**config.mk**
```make
export PLATFORM = ihp-sg13g2
export DESIGN_NAME = led_breather
export DESIGN_NICKNAME = d
export VERILOG_FILES = /design/src/rtl/led_breather.sv
export SDC_FILE = /design/constraint.sdc
export NUM_CORES = 1
export LEC_CHECK = 0
export BUFFER_PORTS_ARGS = -buffer_cell sg13g2_buf_2
export CORE_AREA = 35 35 112 115
export DETAILED_ROUTE_END_ITERATION = 10
export DIE_AREA = 0 0 147 150
export MAX_ROUTING_LAYER = Metal4
export PLACE_DENSITY_LB_ADDON = 0.08
export SLEW_MARGIN = 20
export SYNTH_ARGS = -nofsm -noshare
export SYNTH_HDL_FRONTEND = slang
export SYNTH_SLANG_ARGS = --single-unit
```
**constraint.sdc**
```tcl
create_clock -name clk -period 2.1 [get_ports clk]
set_clock_uncertainty 0.2 [all_clocks]
set_input_delay 0.21 -clock clk [delete_from_list [all_inputs] [get_ports clk]]
set_output_delay 0.21 -clock clk [all_outputs]
set_load 0.02 [all_outputs]
```
**src/rtl/led_breather.sv**
```systemverilog
// led_breather: tick-paced breathing LED (ramp up, hold, ramp down, hold) rendered by a free-running PWM
module led_breather #(
   parameter int PWM_BITS   = 8,
   parameter int STEP       = 1,
   parameter int HOLD_TICKS = 4,
   parameter bit ACTIVE_LOW = 1
) (
   input  logic                clk,
   input  logic                rst,
   input  logic                enable,
   input  logic                tick,
   output logic                nLED,
   output logic [PWM_BITS-1:0] brightness,
   output logic [1:0]          phase,
   output logic                cycleDone
);
   localparam logic [PWM_BITS-1:0] MAX       = {PWM_BITS{1'b1}};
   localparam logic [PWM_BITS:0]   MAXW      = {1'b0, MAX};
   localparam logic [PWM_BITS:0]   STEPW     = (PWM_BITS + 1)'(STEP);
   localparam int                  HW        = HOLD_TICKS > 1 ? $clog2(HOLD_TICKS) : 1;
   localparam logic [HW-1:0]       HOLD_LAST = HW'(HOLD_TICKS > 0 ? HOLD_TICKS - 1 : 0);

   typedef enum logic [1:0] {RISE, HOLD_HI, FALL, HOLD_LO} phaseT;

   phaseT               state, stateNext;
   logic [PWM_BITS-1:0] brightNext;
   logic [HW-1:0]       holdCnt, holdNext;
   logic                doneNext;
   logic                tickD, tickEdge, act;
   logic [PWM_BITS-1:0] pwmCnt, duty;
   logic                ledOn;
   logic [PWM_BITS:0]   sumUp;
   logic [PWM_BITS-1:0] upSat, downSat;

   assign tickEdge = tick & ~tickD;
   assign act      = enable & tickEdge;
   // Saturating arithmetic: add one bit wider and clamp, subtract only when it cannot underflow
   assign sumUp    = {1'b0, brightness} + STEPW;
   assign upSat    = sumUp > MAXW ? MAX : sumUp[PWM_BITS-1:0];
   assign downSat  = {1'b0, brightness} > STEPW ? brightness - STEPW[PWM_BITS-1:0] : '0;
   assign phase    = state;
   assign ledOn    = (pwmCnt < duty) & enable;

   // Tick history runs every cycle so edges seen while disabled are consumed, not deferred
   always_ff @(posedge clk) begin
      if (!rst) tickD <= 1'b0;
      else      tickD <= tick;
   end

   // Breathing FSM state register
   always_ff @(posedge clk) begin
      if (!rst) begin
         state      <= RISE;
         brightness <= '0;
         holdCnt    <= '0;
         cycleDone  <= 1'b0;
      end else begin
         state      <= stateNext;
         brightness <= brightNext;
         holdCnt    <= holdNext;
         cycleDone  <= doneNext;
      end
   end

   // Next-state logic: advances only on an enabled tick edge
   always_comb begin
      stateNext  = state;
      brightNext = brightness;
      holdNext   = holdCnt;
      doneNext   = 1'b0;
      if (act) begin
         case (state)
            RISE: begin
               brightNext = upSat;
               if (upSat == MAX) begin
                  holdNext = '0;
                  if (HOLD_TICKS == 0) stateNext = FALL;
                  else                 stateNext = HOLD_HI;
               end
            end
            HOLD_HI, HOLD_LO: begin
               if (holdCnt == HOLD_LAST) begin
                  holdNext = '0;
                  doneNext = (state == HOLD_LO);
                  if (state == HOLD_HI) stateNext = FALL;
                  else                  stateNext = RISE;
               end else begin
                  holdNext = holdCnt + 1'b1;
               end
            end
            FALL: begin
               brightNext = downSat;
               if (downSat == '0) begin
                  holdNext = '0;
                  doneNext = (HOLD_TICKS == 0);
                  if (HOLD_TICKS == 0) stateNext = RISE;
                  else                 stateNext = HOLD_LO;
               end
            end
            default: ;
         endcase
      end
   end

   // PWM: duty reloads only at period end so a brightness change never splits a period
   always_ff @(posedge clk) begin
      if (!rst) begin
         pwmCnt <= '0;
         duty   <= '0;
         nLED   <= ACTIVE_LOW;
      end else begin
         if (enable) begin
            pwmCnt <= pwmCnt + 1'b1;
            if (pwmCnt == MAX) duty <= brightness;
         end
         nLED <= ledOn ^ ACTIVE_LOW;
      end
   end
endmodule

```
**ihp-sg13g2_excerpts/config.mk**
```make
# From ihp-sg13g2/config.mk (excerpt)
# The design's config.mk overrides what is set with ?=.
export DONT_USE_CELLS += \
sg13g2_lgcp_1 \
sg13g2_sighold \
sg13g2_slgcp_1 \
sg13g2_dfrbp_2
export IO_PLACER_V ?= Metal2
export IO_PLACER_H ?= Metal3
export CORE_MARGIN ?= 17.5
export PLACE_DENSITY ?= 0.65
export MIN_ROUTING_LAYER    ?= Metal2
export MAX_ROUTING_LAYER    ?= Metal5
```
**ihp-sg13g2_excerpts/tech.lef**
```lef
# From ihp-sg13g2/lef/sg13g2_tech.lef (excerpt)
LAYER Metal1
  TYPE ROUTING ;
  DIRECTION HORIZONTAL ;
  PITCH 0.42 ;
  WIDTH 0.16 ;
END Metal1
LAYER Metal2
  TYPE ROUTING ;
  DIRECTION VERTICAL ;
  PITCH 0.48 ;
  WIDTH 0.20 ;
END Metal2
LAYER Metal3
  TYPE ROUTING ;
  DIRECTION HORIZONTAL ;
  PITCH 0.42 ;
  WIDTH 0.20 ;
END Metal3
LAYER Metal4
  TYPE ROUTING ;
  DIRECTION VERTICAL ;
  PITCH 0.48 ;
  WIDTH 0.20 ;
END Metal4
LAYER Metal5
  TYPE ROUTING ;
  DIRECTION HORIZONTAL ;
  PITCH 0.42 ;
  WIDTH 0.20 ;
END Metal5
# From ihp-sg13g2/lef/sg13g2_stdcell.lef (excerpt)
SITE CoreSite
  CLASS CORE ;
  SIZE 0.48 BY 3.78 ;
END CoreSite
```
**ihp-sg13g2_excerpts/setRC.tcl**
```tcl
# From ihp-sg13g2/setRC.tcl (excerpt)
# Resistance in kohm and capacitance in pF, per um of wire. Final timing uses extracted values instead.
set_layer_rc -layer Metal2 -resistance 2.53519E-03 -capacitance 1.69121E-04
set_layer_rc -layer Metal3 -resistance 1.54329E-03 -capacitance 1.82832E-04
set_layer_rc -layer Metal4 -resistance 6.31424E-04 -capacitance 1.66454E-04
set_layer_rc -layer Metal5 -resistance 6.84051E-04 -capacitance 8.57431E-05
set_wire_rc -signal -resistance 2.07259E-03 -capacitance 1.73072E-04
set_wire_rc -clock -resistance 2.48603E-03 -capacitance 1.44812E-04
```
**ihp-sg13g2_excerpts/cells.lib**
```liberty
/* An excerpt, not the whole library; the values are those that the flow read. It holds, for a
   selection of cell families, the type with the most total area after synthesis of run 1. It also
   covers part of the worst setup path after synthesis of run 1. Some of that path's arcs have their
   delay table, with only the index points near the path's slews and loads. Of an arc's conditions,
   only those that set its delay on the path are kept. Other cells, attributes and tables are
   omitted. */
/* ihp-sg13g2/lib/sg13g2_stdcell_typ_1p20V_25C.lib */
library (sg13g2_stdcell_typ_1p20V_25C) {
  delay_model : table_lookup;
  capacitive_load_unit (1,pf);
  leakage_power_unit : "1pW";
  time_unit : "1ns";
  voltage_unit : "1V";
  input_threshold_pct_fall : 50;
  input_threshold_pct_rise : 50;
  nom_temperature : 25;
  nom_voltage : 1.2;
  output_threshold_pct_fall : 50;
  output_threshold_pct_rise : 50;
  slew_lower_threshold_pct_fall : 20;
  slew_lower_threshold_pct_rise : 20;
  slew_upper_threshold_pct_fall : 80;
  slew_upper_threshold_pct_rise : 80;
  operating_conditions (sg13g2_stdcell_typ_1p20V_25C) {
    process : 1;
    temperature : 25;
    voltage : 1.2;
  }
  lu_table_template (TIMING_DELAY_7x7ds1) {
    variable_1 : input_net_transition;
    variable_2 : total_output_net_capacitance;
  }
  cell (sg13g2_a21oi_1) {
    area : 9.072;
    cell_leakage_power : 114.477;
    pin (Y) {
      direction : "output";
      function : "!((A1*A2)+B1)";
    }
    pin (A1) {
      direction : "input";
      capacitance : 0.00301392;
    }
    pin (A2) {
      direction : "input";
      capacitance : 0.00304949;
    }
    pin (B1) {
      direction : "input";
      capacitance : 0.00287829;
    }
  }
  cell (sg13g2_and2_1) {
    area : 9.072;
    pin (X) {
      direction : "output";
      function : "(A*B)";
      timing () {
        related_pin : "B";
        timing_sense : positive_unate;
        timing_type : combinational;
        cell_rise (TIMING_DELAY_7x7ds1) {
          index_1 ("0.0186, 0.0966, 0.174");
          index_2 ("0.001, 0.0234");
          values ( \
            "0.0708644, 0.139707", \
            "0.101782, 0.171414", \
            "0.12286, 0.19369" \
          );
        }
      }
    }
    pin (A) {
      direction : "input";
      capacitance : 0.00254256;
    }
    pin (B) {
      direction : "input";
      capacitance : 0.00253612;
    }
  }
  cell (sg13g2_dfrbpq_1) {
    area : 48.9888;
    cell_leakage_power : 510.516;
    pin (Q) {
      direction : "output";
      function : "IQ";
      timing () {
        related_pin : "CLK";
        timing_sense : non_unate;
        timing_type : rising_edge;
        cell_rise (TIMING_DELAY_7x7ds1) {
          index_1 ("0.0186, 0.0966");
          index_2 ("0.001, 0.0234");
          values ( \
            "0.156312, 0.221556", \
            "0.193883, 0.259702" \
          );
        }
      }
    }
    pin (CLK) {
      direction : "input";
      capacitance : 0.00276968;
    }
    pin (D) {
      direction : "input";
      capacitance : 0.00141962;
    }
    pin (RESET_B) {
      direction : "input";
      capacitance : 0.00508666;
    }
    ff (IQ,IQN) {
      clear : "RESET_B'";
      clocked_on : "CLK";
      next_state : "D";
    }
  }
  cell (sg13g2_mux2_1) {
    area : 18.144;
    cell_leakage_power : 246.339;
    pin (X) {
      direction : "output";
      function : "(!S*A0)+(S*A1)";
      timing () {
        related_pin : "S";
        timing_sense : negative_unate;
        timing_type : combinational;
        when : "(A0 * !A1)";
        cell_rise (TIMING_DELAY_7x7ds1) {
          index_1 ("0.0186, 0.0966, 0.174");
          index_2 ("0.001, 0.0234, 0.039");
          values ( \
            "0.115562, 0.184804, 0.228487", \
            "0.148863, 0.218209, 0.261906", \
            "0.169573, 0.238893, 0.282511" \
          );
        }
      }
    }
    pin (A0) {
      direction : "input";
      capacitance : 0.00278055;
    }
    pin (A1) {
      direction : "input";
      capacitance : 0.00288461;
    }
    pin (S) {
      direction : "input";
      capacitance : 0.00505031;
    }
  }
  cell (sg13g2_nand2_2) {
    area : 10.8864;
    pin (Y) {
      direction : "output";
      function : "!(A*B)";
      timing () {
        related_pin : "B";
        timing_sense : negative_unate;
        timing_type : combinational;
        cell_fall (TIMING_DELAY_7x7ds1) {
          index_1 ("0.0966, 0.174, 0.3294");
          index_2 ("0.001, 0.0468");
          values ( \
            "0.0573555, 0.170153", \
            "0.0707263, 0.201703", \
            "0.0874377, 0.253501" \
          );
        }
      }
    }
    pin (A) {
      direction : "input";
      capacitance : 0.00559162;
    }
    pin (B) {
      direction : "input";
      capacitance : 0.00571313;
    }
  }
  cell (sg13g2_nor2_1) {
    area : 7.2576;
    cell_leakage_power : 82.9235;
    pin (Y) {
      direction : "output";
      function : "!(A+B)";
    }
    pin (A) {
      direction : "input";
      capacitance : 0.00304068;
    }
    pin (B) {
      direction : "input";
      capacitance : 0.00291906;
    }
  }
  cell (sg13g2_nor3_2) {
    area : 16.3296;
    pin (Y) {
      direction : "output";
      function : "!(A+B+C)";
      timing () {
        related_pin : "B";
        timing_sense : negative_unate;
        timing_type : combinational;
        cell_rise (TIMING_DELAY_7x7ds1) {
          index_1 ("0.174, 0.3294");
          index_2 ("0.001, 0.0468");
          values ( \
            "0.103805, 0.324675", \
            "0.121817, 0.374676" \
          );
        }
      }
    }
    pin (A) {
      direction : "input";
      capacitance : 0.00575969;
    }
    pin (B) {
      direction : "input";
      capacitance : 0.0057518;
    }
    pin (C) {
      direction : "input";
      capacitance : 0.00557185;
    }
  }
  cell (sg13g2_o21ai_1) {
    area : 9.072;
    cell_leakage_power : 126.64;
    pin (Y) {
      direction : "output";
      function : "!((A1+A2)*B1)";
    }
    pin (A1) {
      direction : "input";
      capacitance : 0.00337155;
    }
    pin (A2) {
      direction : "input";
      capacitance : 0.0033406;
    }
    pin (B1) {
      direction : "input";
      capacitance : 0.00320963;
    }
  }
}
```
### Word-level counts from Yosys, hierarchy flattened

Cells that the tools add are included.

| cells by class | value |
|---|---|
| equality and inequality tests | 9 |
| bitwise gates (word level) | 5 |
| add/subtract/negate cells | 4 |
| magnitude comparators | 3 |
| multiplexer cells | 12 |
| reduce and logical (&&, ||, !) cells | 9 |

Operator list:

| cell | number |
|---|---|
| $eq 8x8->1 const B | 2 |
| $mux 8 | 2 |
| $pmux 8 s2 | 1 |
| $mux 2 | 7 |
| $pmux 2 s3 | 2 |
| $add 8x1->9 const B | 1 |
| $gt 9x8->1 const B | 1 |
| $add 8x1->8 const B | 1 |
| $gt 8x1->1 const B | 1 |
| $logic_not 8->1 | 1 |
| $lt 8x8->1 | 1 |
| $reduce_and 4->1 | 2 |
| $sub 8x1->8 const B | 1 |
| $eq 2x2->1 const B | 3 |
| $ne 2x2->1 const B | 3 |
| $reduce_and 2->1 | 2 |
| $and 1x1->1 | 3 |
| $reduce_and 3->1 | 1 |
| $add 2x1->2 const B | 1 |
| $eq 2x1->1 const B | 1 |
| $logic_not 2->1 | 1 |
| $not 1->1 | 2 |
| $reduce_bool 2->1 | 1 |
| $reduce_or 2->1 | 1 |

| storage, ports and cells | value |
|---|---|
| output and inout bits | 12 |
| input bits | 4 |
| register bits after elaboration | 31 |

### Depth between registers and ports, before layout

Gate-level depths: netlist of run 1.

| logic depth | value |
|---|---|
| word-level depth | 6 |
| mapped depth | 6 |
| depth with buffers taken out | 5 |

### Worst setup path after synthesis of run 1

No wires, ideal clock.

| timing path | value |
|---|---|
| path type | flip-flop to flip-flop |
| from | reg pwmCnt[1] |
| to | reg duty[7] |
| arrival | 0.956 ns |
| stages on the path, launching flop included | 6 |
| clock period less this slack | 1.272 ns |
| setup slack | 0.828 ns |
| path buffers | 0 |
| cell sequence | dfrbpq_1 -> nand4_1 -> nor3_2 -> nand2_2 -> mux2_1 -> and2_1 |

| between the ends | value |
|---|---|
| word-level cells in the longest chain between the ends | 2 |

Ends and longest elaborated chain:

| element | RTL line | RTL |
|---|---|---|
| start, declared | 30 | `logic [PWM_BITS-1:0] pwmCnt, duty;` |
| start signal, assigned | 113 | `pwmCnt <= pwmCnt + 1'b1;` |
| $eq 8x8->1 | 114 | `if (pwmCnt == MAX) duty <= brightness;` |
| $reduce_and 2->1 (no line) | -- |  |
| end signal, assigned | 114 |  |
| end, declared | 30 |  |

Every way passes these cells.
A chain may end at the register's enable or synchronous reset.

### Worst setup path after layout of run 1

| timing path | value |
|---|---|
| from | in tick |
| to | reg brightness[6] |

| between the ends | value |
|---|---|
| word-level cells in the longest chain between the ends | 3 |

Ends and longest elaborated chain:

| element | RTL line | RTL |
|---|---|---|
| start, declared | 11 | `input logic tick,` |
| $and 1x1->1 | 35 | `assign tickEdge = tick & ~tickD;` |
| $and 1x1->1 | 36 | `assign act = enable & tickEdge;` |
| $reduce_and 2->1 (no line) | -- |  |
| end signal, assigned | 59 | `brightness <= brightNext;` |
| end, declared | 13 | `output logic [PWM_BITS-1:0] brightness,` |

Every way passes these cells.

### The excerpt's cells in the synthesized netlist of run 1

Cells by type:

| cell type | number | area (um^2) |
|---|---|---|
| dfrbpq_1 | 31 | 1518.7 |
| o21ai_1 | 20 | 181.4 |
| mux2_1 | 9 | 163.3 |
| nor2_1 | 21 | 152.4 |
| a21oi_1 | 16 | 145.2 |
| and2_1 | 12 | 108.9 |
| nor3_2 | 1 | 16.3 |
| nand2_2 | 1 | 10.9 |
| other types (27) | 104 | 1128.5 |
| all cells | 215 | 3425.5 |

### Cell delays on the worst setup path before layout of run 1

No wires, ideal clock.

| launch | value |
|---|---|
| path type | flip-flop to flip-flop |
| launch clock arrival | 0.0000 ns |

Arc by arc:

| cell type | arc | transitions | slew at the input (ns) | fanout | load capacitance (pF) | arc delay (ns) |
|---|---|---|---|---|---|---|
| dfrbpq_1 | CLK->Q | rise->rise | 0.0000 | 5 | 0.0175 | 0.1952 |
| nand4_1 | C->Y | rise->fall | 0.0804 | 3 | 0.0137 | 0.2020 |
| nor3_2 | B->Y | fall->rise | 0.1871 | 2 | 0.0111 | 0.1544 |
| nand2_2 | B->Y | rise->fall | 0.1214 | 8 | 0.0400 | 0.1627 |
| mux2_1 | S->X | fall->rise | 0.1341 | 1 | 0.0026 | 0.1638 |
| and2_1 | B->X | rise->rise | 0.0320 | 1 | 0.0014 | 0.0774 |

| end of the path | value |
|---|---|
| arrival | 0.9557 ns |
| required time | 1.7840 ns |
| setup slack | 0.8283 ns |

==> flow_metrics.env, run 1 <==
export IMPL_max_freq_ghz=0.6613
export IMPL_pwr_density_cell_nw_per_um2=307.7
export IMPL_first_global_vias=1608
export IMPL_fin_setup_tns_ps=0
export IMPL_ir_worst_vdd_uv=2817
export IMPL_critical_path_class="input pin to flip-flop"
export IMPL_cp_start_kind="input pin"
export IMPL_grt_max_degree=9
export IMPL_die_area_um2=22050
export IMPL_grt_overflow_total=0
export IMPL_drive_gt1_share_pct=10.91
export IMPL_io_buffers=15
export IMPL_fin_hold_ws_ps=21.91
export IMPL_fillers=303
export IMPL_gp_congestion=0.5966
export IMPL_cts_setup_buffers=0
export IMPL_fp_row_count=20
export IMPL_dr_total_vias=1580
export IMPL_final_util_pct=66.50
export IMPL_syn_avg_cell_area_um2=15.93
export IMPL_drtPass1Iterations=4
export IMPL_netlist_area_um2=3426
export IMPL_core_um2=5806
export IMPL_fin_nets=280
export IMPL_tightest_slew_ps=271.8
export IMPL_first_iter_violations=110
export IMPL_endpoint_kind="flip-flop"
export IMPL_mostFrequentLayoutCells="31 x dfrbpq_1, 31 x tiehi, 21 x nor2_1, 20 x o21ai_1, 16 x a21oi_1"
export IMPL_ys_seq_area_share_pct=44.33
export IMPL_root_buffer="buf_4"
export IMPL_dp_hpwl_mm=4.499
export IMPL_routed_wl_mm=5.776
export IMPL_drv_fanout=0
export IMPL_rsz0062_at_grt="no"
export IMPL_drc=0
export IMPL_track_usage_pct=5.049
export IMPL_fin_crit_ps=1512
export IMPL_ys_types=35
export IMPL_cts_tree="built"
export IMPL_ys_ff_latch=31
export IMPL_cp_arrival_ps=1410
export IMPL_antenna_cells=0
export IMPL_cts_clk_slew_worst_paths_ps=40
export IMPL_slew_headroom_pct=89.16
export IMPL_min_period_over_period_pct=72.00
export IMPL_yosysWarnings=1
export IMPL_cts_inserted_buffers=9
export IMPL_htreeDepth=3
export IMPL_pin_count=16
export IMPL_die_h_um=150
export IMPL_grt_pass1_wl_mm=9.273
export IMPL_die_w_um=147
export IMPL_stdcell_area_um2=3861
export IMPL_hold_class="input pin to flip-flop"
export IMPL_synthCells=215
export IMPL_clk_latency_ps=220
export IMPL_placed_area_um2=3709
export IMPL_holdBufCountCts=1
export IMPL_ant_nets=0
export IMPL_regToRegSetupSlack_ps=670
export IMPL_setup_viol=0
export IMPL_cap_viol_max_count=0
export IMPL_clock_sinks=31
export IMPL_multi_input_area_um2=1673
export IMPL_clockBufferDepth=2
export IMPL_wl_per_cell_um=21.00
export IMPL_leakagePower_uw=0.1374
export IMPL_antenna_found_initial=0
export IMPL_slew_violations=0
export IMPL_tap_cells=0
export IMPL_crit_required_ps=2000
export IMPL_via_per_inst=5.745
export IMPL_start_util_pct=59.00
export IMPL_run_status="complete, no violations"
export IMPL_area_delta_synth_final_pct=12.71
export IMPL_crit_path_max_fanout=8
export IMPL_hold_violations=0
export IMPL_ff_latch_area_um2=1519
export IMPL_cts_resized=0
==> through the flow <==
step / setup WS [ps] / total power, uW / std cells
6_report: 587.9 / 1188 / 275
5_1_grt: 528.8 / 1228 / 275
4_1_cts: 608.3 / 1196 / 275
3_5_place_dp: 660.8 / 902.9 / 264
3_3_place_gp: 677.9 / 902.3 / 264
2_1_floorplan: 828.3 / 889.0 / 245
==> synth_stat cells, drive strengths merged <==
cell type | instances | area share (%)
dfrbpq | 31 | 44
nor2 | 23 | 5.1
o21ai | 20 | 5.3
a21oi | 16 | 4.2
and2 | 12 | 3.2
nand2b | 12 | 3.2
buf | 10 | 5.0
inv | 10 | 1.6
mux2 | 10 | 5.3
nand3 | 10 | 2.6
nor3 | 10 | 2.9
nand2 | 9 | 2.0
xnor2 | 7 | 3.0
nor2b | 5 | 1.4
a221oi | 4 | 1.7
nand3b | 4 | 1.5
nor4 | 3 | 0.95
or2 | 3 | 0.79
xor2 | 3 | 1.3
a21o | 2 | 0.74
a22oi | 2 | 0.63
nand4 | 2 | 0.64
or3 | 2 | 0.74
or4 | 2 | 0.85
and3 | 1 | 0.37
and4 | 1 | 0.42
tiehi | 1 | 0.21
==> layout make-up <==
| class | count | area share (%) |
|---|---|---|
| inverters | 10 | 1.410 |
| clock inverters | 1 | 0.1410 |
| flip-flops and latches | 31 | 39.33 |
| tie cells | 31 | 5.827 |
| clock buffers | 9 | 3.383 |
| repair buffers | 30 | 6.579 |
| multi-input cells | 163 | 43.33 |
==> routing by layer <==
| metal | track usage (%) | vias to the layer above | part of all wire (%) | wire, um |
|---|---|---|---|---|
| Metal1 | - | 855 | - | - |
| Metal2 | 8.937 | 705 | 53 | 3054 |
| Metal4 | 0 | 0 | 1.8 | 102 |
| Metal5 | - | - | 0 | 0 |
| Metal3 | 5.950 | 20 | 45 | 2620 |
==> critical path: stages <==
cell	delay, ps
dlygate4sd3_1	340
buf_2	70
nand3b_1	100
buf_1	170
nor2_2	200
nand4_1	150
a21oi_1	90
nor3_1	50
==> final timing paths <==
kind	start	end	cells after the start
hold / removal	enable	pwmCnt[0]$_SDFFE_PN0P_	3
hold reg to reg	phase[1]$_SDFFE_PN0P_	cycleDone$_SDFF_PN0_	1
setup / recovery	tick	brightness[6]$_SDFFE_PN0P_	8
setup reg to reg	brightness[5]$_SDFFE_PN0P_	brightness[0]$_SDFFE_PN0P_	5
==> registers in the layout (all words and copies together) (netlist names) <==
name,flops
cycleDone,1
duty,8
nLED,1
brightness,8
phase,2
tickD,1
pwmCnt,8
holdCnt,2
==> kinds of logic (layout without fill, tap and decap cells) <==
logic type / after synthesis / after routing / share of synthesized area [%]
compound gates: 44 / 44 / 12.60
xor+xnor: 10 / 10 / 4.237
buf+inv: 20 / 50 / 6.621
flops: 31 / 31 / 44.33
mux: 10 / 10 / 5.350
other cells: 1 / 31 / 0.2119
simple gates: 99 / 99 / 26.64
==> report_power, final <==
| part | switching, uW | internal, uW |
|---|---|---|
| Clock | 134 | 158 |
| Sequential | 6.84 | 810 |
| Combinational | 51.1 | 29.0 |
| Total | 192 | 996 |
Power figures use the tool's default switching activity.
==> run 2: changes to the inputs <==
--- a/config.mk
+++ b/config.mk
@@ -5,10 +5,11 @@
 export SDC_FILE = /design/constraint.sdc
 export NUM_CORES = 1
 export LEC_CHECK = 0
+export ABC_AREA = 1
 export BUFFER_PORTS_ARGS = -buffer_cell sg13g2_buf_2
-export CORE_AREA = 35 35 112 115
+export CORE_AREA = 35 35 114 117
 export DETAILED_ROUTE_END_ITERATION = 10
-export DIE_AREA = 0 0 147 150
+export DIE_AREA = 0 0 149 152
 export MAX_ROUTING_LAYER = Metal4
 export PLACE_DENSITY_LB_ADDON = 0.08
 export SLEW_MARGIN = 20
==> constraint.sdc (replaced) <==
create_clock -name clk -period 1.29 [get_ports clk]
set_clock_uncertainty 0.2 [all_clocks]
set_input_delay 0.129 -clock clk [delete_from_list [all_inputs] [get_ports clk]]
set_output_delay 0.129 -clock clk [all_outputs]
set_load 0.02 [all_outputs]
==> run 2 against run 1 <==
Compared with the run above: combinational power is 100% higher; clock power is 92% higher; critical endpoint is now duty[1]$_SDFFE_PN0P_; global-route usage is 0.12 points higher; sequential cell count stayed put; critical path type is now flip-flop to flip-flop.
==> flow_metrics.env, run 2 <==
export IMPL_cts_tree="built"
export IMPL_synth_top_area_share_pct=47.29
export IMPL_run_status="complete, no violations"
export IMPL_cts_inserted_buffers=9
export IMPL_grt_pass1_wl_mm=9.813
export IMPL_synth_top_area_cell="dfrbpq_1"
export IMPL_antenna_cells=0
export IMPL_first_global_vias=1709
export IMPL_gp_congestion=0.5895
export IMPL_ys_ff_latch=31
export IMPL_tap_cells=0
export IMPL_setup_viol=0
export IMPL_drtPass1Iterations=4
export IMPL_stdcell_count=341
export IMPL_synth_most_common_cell="nor2_1"
export IMPL_synthSimpleGateAreaFrac_pct=33.90
export IMPL_antenna_found_initial=0
export IMPL_holdPathEnd="cycleDone$_SDFF_PN0_"
export IMPL_cp_arrival_ps=1170
export IMPL_start_util_pct=53.96
export IMPL_first_iter_violations=96
export IMPL_drt_metal2_wl_mm=3.495
export IMPL_via_per_inst=5.032
export IMPL_ant_nets=0
export IMPL_crit_path_max_fanout=6
export IMPL_regToRegSetupSlack_ps=2
export IMPL_max_freq_ghz=0.7767
export IMPL_cts_clk_slew_worst_paths_ps=40
export IMPL_crit_required_ps=1170
export IMPL_fin_crit_ps=1288
export IMPL_cap_viol_max_count=0
export IMPL_pin_count=16
export IMPL_die_area_um2=22650
export IMPL_clk_latency_ps=220
export IMPL_ys_flop_type="dfrbpq_1"
export IMPL_synthMuxAreaShare_pct=0
export IMPL_grt_max_degree=9
export IMPL_synth_comb_area_leader="simple AND/OR/NAND/NOR gates"
export IMPL_yosysWarnings=1
export IMPL_ir_worst_vdd_uv=7301
export IMPL_synth_compound_area_share_pct=10.90
export IMPL_endpoint_kind="flip-flop"
export IMPL_core_um2=5951
export IMPL_hold_class="input pin to flip-flop"
export IMPL_reg2reg_from="pwmCnt[0]$_SDFFE_PN0P_"
export IMPL_netlist_area_um2=3211
export IMPL_area_delta_synth_final_pct=32.71
export IMPL_wl_metal3_mm=2.544
export IMPL_biggestRegsByFlops="brightness: 8 flops, duty: 8 flops, pwmCnt: 8 flops"
export IMPL_tightest_slew_ps=211.4
export IMPL_mostFrequentLayoutCells="39 x buf_1, 38 x nor2_1, 31 x inv_1, 31 x tiehi, 27 x nand2_1"
export IMPL_ys_types=26
export IMPL_clock_sinks=31
export IMPL_ys_seq_area_share_pct=47.29
export IMPL_dp_cells=316
export IMPL_routed_top_layer="Metal4"
export IMPL_htreeDepth=3
export IMPL_synthXorXnorAreaFrac_pct=0.9040
export IMPL_min_period_over_period_pct=99.81
export IMPL_r2r_cells=9
export IMPL_leakagePower_uw=0.1216
export IMPL_ys_top_cells_by_count="48 x nor2_1, 33 x inv_1, 31 x dfrbpq_1, 31 x nand2_1, 28 x nor3_1"
export IMPL_slew_headroom_pct=91.57
export IMPL_r2r_end="duty[1]$_SDFFE_PN0P_"
export IMPL_final_common_cell="buf_1"
export IMPL_whs_path_depth=4
export IMPL_cp_start_kind="flip-flop"
export IMPL_rsz0062_at_grt="yes"
export IMPL_drv_fanout=0
export IMPL_dr_total_vias=1716
export IMPL_wl_metal4_um=111
export IMPL_pwr_density_cell_nw_per_um2=480.9
export IMPL_syn_avg_cell_area_um2=13.38
export IMPL_critical_path_class="flip-flop to flip-flop"
export IMPL_track_usage_pct=5.170
export IMPL_routed_wl_mm=6.151
export IMPL_fp_row_count=20
export IMPL_root_buffer="buf_4"
export IMPL_synthCells=240
export IMPL_hold_violations=0
export IMPL_die_w_um=149
export IMPL_ys_top_cells_by_area="dfrbpq_1 47%, nor2_1 11%, nor3_1 7.9%, nand2_1 7.0%, inv_1 5.6%"
export IMPL_io_buffers=15
export IMPL_die_h_um=152
export IMPL_slew_violations=0
export IMPL_drc=0
export IMPL_wl_per_cell_um=18.04
export IMPL_fin_nets=340
export IMPL_clockBufferDepth=2
export IMPL_grt_overflow_total=0
export IMPL_min_from="tick"
export IMPL_fin_hold_ws_ps=30.13
export IMPL_drive_gt1_share_pct=21.99
export IMPL_dp_hpwl_mm=4.720
-- run 2: cell count changes after synthesis, moves of 5 or more --
cell and change:
nand2b_1 -9, nor2_1 +27, nand2_1 +23, and2_1 -11, nor3_1 +19, buf_8 -5, xnor2_1 -5, nand3_1 -6
inv_1 +23, mux2_1 -9
-- run 2: worst max-delay path, stage by stage, from the launching register on --
cell      delay, ps
dfrbpq_2        200
nand2_2          50
nor3_2          120
nand2_2          90
nor3_2          120
nand2_2          90
nor2_2           90
buf_8           100
nor2_2           30
nor3_2           70
-- run 2: power breakdown --
group / total (uW) / internal [uW] / switching, uW
registers: 1330 / 1320 / 10.3
clock network: 559 / 309 / 249
logic: 161 / 62.7 / 98.2
total: 2050 / 1690 / 358
-- run 2: cell families (layout without fill, tap and decap cells) --
family                    Yosys count  after routing
buffers and inverters              38            109
xor gates and xnor gates            2              2
DFF                                31             31
AOI/OAI and AO/OA                  37             37
other                               1             31
and+or+nand+nor                   131            131
-- run 2: how the worst max path moves through the flow --
stage                          startpoint                          to  slack [ps]  cells after the start
3_3_place_gp   brightness[3]$_SDFFE_PN0P_       phase[1]$_SDFFE_PN0P_          20                      9
5_1_grt            pwmCnt[0]$_SDFFE_PN0P_        duty[7]$_SDFFE_PN0P_         -70                      9
6_report           pwmCnt[0]$_SDFFE_PN0P_        duty[1]$_SDFFE_PN0P_           2                      9
3_5_place_dp                       enable        duty[3]$_SDFFE_PN0P_         -20                     10
4_1_cts        brightness[1]$_SDFFE_PN0P_  brightness[6]$_SDFFE_PN0P_           5                      9
2_1_floorplan  brightness[0]$_SDFFE_PN0P_       phase[0]$_SDFFE_PN0P_           2                      8
-- run 2: final cells by class --
cell class	instances	area, um2
sequential	31	1530
clock inverter	1	5.443
clock buffer	15	174.2
tie	31	225.0
multi-input combinational	170	1606
fill	324	1689
inverter	34	192.3
timing repair buffer	59	529.8
-- run 2: through the flow --
step	instance area, um2	util (%)	worst slack [ps]	setup TNS [ps]	total power, uW
5_1_grt	4262	71.62	-67.31	-564.5	2135
6_report	4262	71.62	2.470	0	2050
3_3_place_gp	3816	64.12	19.19	0	1483
2_1_floorplan	3446	-	2.436	0	1430
3_5_place_dp	3816	64.12	-15.57	-25.77	1483
4_1_cts	4073	68.45	4.583	0	2053
-- run 2: metal layers --
layer / global-route usage [%] / up-vias
Metal1: - / 970
Metal2: 9.171 / 726
Metal3: 6.128 / 20
Metal4: 0 / 0
Metal5: - / -
-- run 2: timing repair --
item,CTS,global route
hold endpoints to repair,9,0
pin swaps,1,9
hold buffers,4,0
endpoints found under the setup margin,5,19
gates resized for setup,3,33
setup buffers,1,4
==> run 3: changes to the inputs <==
--- a/config.mk
+++ b/config.mk
@@ -12,6 +12,7 @@
 export DIE_AREA = 0 0 149 152
 export MAX_ROUTING_LAYER = Metal4
 export PLACE_DENSITY_LB_ADDON = 0.08
+export SETUP_SLACK_MARGIN = 0.15
 export SLEW_MARGIN = 20
 export SYNTH_ARGS = -nofsm -noshare
 export SYNTH_HDL_FRONTEND = slang
==> run 3 against run 2 <==
Compared with the run above: the flow now finishes with violations (negative hold slack, negative setup slack); critical path depth rose by 3; sequential share of layout area fell by 3.6 points; first-iteration DRC count rose by 100%; count of clock-buffer cells in the layout did not move; power rose by 2.1%; maximum frequency fell by 2.8%; final cell count rose by 10%; routed wire length rose by 24%; global-route usage rose by 0.81 points; worst hold slack got worse by 36 ps; via count rose by 16%; combinational power rose by 29%; critical path type unchanged; critical endpoint is now pwmCnt[1]$_SDFFE_PN0P_.
==> flow_metrics.env, run 3 (same netlist as run 2, synthesis figures left out) <==
export IMPL_run_status="complete, but fails checks"
export IMPL_violations="negative hold slack, negative setup slack"
export IMPL_routed_wl_mm=7.638
export IMPL_root_buffer="buf_4"
export IMPL_hold_class="input pin to flip-flop"
export IMPL_dr_total_vias=1986
export IMPL_wl_metal4_um=448
export IMPL_stdcell_area_um2=4781
export IMPL_r2r_cells=12
export IMPL_die_area_um2=22650
export IMPL_crit_required_ps=1190
export IMPL_die_w_um=149
export IMPL_antenna_found_initial=0
export IMPL_cts_tree="built"
export IMPL_htreeDepth=3
export IMPL_antenna_cells=0
export IMPL_endpoint_kind="flip-flop"
export IMPL_grt_overflow_total=0
export IMPL_fin_nets=375
export IMPL_grt_pass1_wl_mm=11.37
export IMPL_slew_headroom_pct=91.46
export IMPL_cts_inserted_buffers=9
export IMPL_cts_clk_slew_worst_paths_ps=40
export IMPL_stdcell_count=376
export IMPL_slew_violations=0
export IMPL_final_util_pct=80.34
export IMPL_mostFrequentLayoutCells="63 x buf_1, 31 x tiehi, 27 x nor2_1, 26 x buf_2"
export IMPL_ir_worst_vdd_uv=3838
export IMPL_clock_sinks=31
export IMPL_cp_arrival_ps=1220
export IMPL_drtPass1Iterations=4
export IMPL_hold_violations=1
export IMPL_cp_start_kind="flip-flop"
export IMPL_gp_congestion=0.5874
export IMPL_die_h_um=152
export IMPL_first_global_vias=1953
export IMPL_cap_viol_max_count=0
export IMPL_fp_row_count=20
export IMPL_drt_metal2_wl_mm=4.419
export IMPL_dp_cells=308
export IMPL_regToRegSetupSlack_ps=-30
export IMPL_first_iter_violations=192
export IMPL_drive_gt1_share_pct=34.84
export IMPL_whs_path_depth=4
export IMPL_fin_setup_tns_ps=-64.13
export IMPL_holdBufCountCts=6
export IMPL_crit_slowest_cell="dfrbpq_2"
export IMPL_biggestRegsByFlops="brightness: 8 flops, duty: 8 flops, pwmCnt: 8 flops"
export IMPL_wl_per_cell_um=20.31
export IMPL_drv_fanout=0
export IMPL_fin_hold_ws_ps=-5.614
export IMPL_track_usage_pct=5.983
export IMPL_via_per_inst=5.282
export IMPL_drc=0
export IMPL_crit_top_cell="buf_1"
export IMPL_core_um2=5951
export IMPL_crit_path_max_fanout=2
export IMPL_ant_nets=0
export IMPL_rsz0062_at_grt="yes"
export IMPL_dp_hpwl_mm=4.607
export IMPL_pwr_density_cell_nw_per_um2=437.7
export IMPL_fin_crit_ps=1324
export IMPL_pin_count=16
export IMPL_tightest_slew_ps=214.2
export IMPL_critical_path_class="flip-flop to flip-flop"
export IMPL_start_util_pct=53.96
export IMPL_slowest_delay_ps=190
export IMPL_grt_max_degree=9
export IMPL_clockBufferDepth=2
export IMPL_setup_viol=3
export IMPL_leakagePower_uw=0.1041
export IMPL_io_buffers=15
export IMPL_max_freq_ghz=0.7551
export IMPL_timing_final_ws_setup_ps=-34.26
export IMPL_clk_latency_ps=220
export IMPL_tap_cells=0
export IMPL_min_period_over_period_pct=102.7
export IMPL_final_common_cell="buf_1"
export IMPL_area_delta_synth_final_pct=48.87
export IMPL_path_cells="nand2_2 -> buf_1 -> buf_2 -> buf_1 -> buf_1 -> buf_1 -> buf_1 -> buf_2 -> buf_8 -> nor2_2 -> buf_1 -> nor3_2"
export IMPL_placed_area_um2=3841
export IMPL_wl_metal3_mm=2.769
[run 3: cell count changes in the layout (fill, tap and decap cells not counted), moves of 10 or more]
| cell | previous run | this run |
|---|---|---|
| nand2_2 | 7 | 17 |
| nand2_1 | 27 | 17 |
| nor2_2 | 13 | 24 |
| nor2_1 | 38 | 27 |
| buf_1 | 39 | 63 |
[run 3: path summary, 6_finish.rpt]
path                                                 to                     from
worst min-delay path               cycleDone$_SDFF_PN0_                     tick
worst min register to register  holdCnt[0]$_SDFFE_PN0P_  holdCnt[0]$_SDFFE_PN0P_
worst max register to register   pwmCnt[1]$_SDFFE_PN0P_   pwmCnt[0]$_SDFFE_PN0P_
worst max-delay path             pwmCnt[1]$_SDFFE_PN0P_   pwmCnt[0]$_SDFFE_PN0P_
[run 3: power by group]
group | internal [uW] | switching [uW]
registers | 1320 | 10.6
clock network | 309 | 243
logic | 85.9 | 121
[run 3: critical path, delay by kind of cell, from the launching register on]
kind                   cells  cell delay [ps]
buffers and inverters      9              640
AND/OR/NAND/NOR            3              170
flip-flops                 1              190
[run 3: layout make-up]
cell class / count / area [um2]
clock buffers: 15 / 174.2
clock inverters: 1 / 5.443
fillers: 265 / 1170
inverters: 34 / 212.3
multi-input cells: 170 / 1756
flip-flops and latches: 31 / 1542
tie cells: 31 / 225.0
repair buffers: 94 / 865.5
[run 3: metrics by stage]
| step | worst slack (ps) | hold WS, ps | power (uW) |
|---|---|---|---|
| finish | -34.26 | -5.614 | 2092 |
| global route | -91.95 | -1.034 | 2171 |
| CTS | 30.42 | -12.08 | 2068 |
| detailed placement | -42.13 | 80.36 | 1487 |
| global placement | 2.621 | 81.03 | 1486 |
| floorplan | 33.33 | 8.351 | 1437 |
[run 3: repair_timing]
action,in CTS,in global routing
endpoints found under the setup margin,21,28
setup buffers,38,8
pin swaps,20,17
endpoints found under the hold margin,6,1
gates resized for setup,25,47
[run 3: routing by layer]
layer   GRT usage (%)  share of wire, %  vias to the layer above
Metal1              -                 -                     1044
Metal2          11.31                58                      871
Metal3          6.394                36                       71
Metal5              -                 0                        -
Metal4         0.1528               5.9                        0
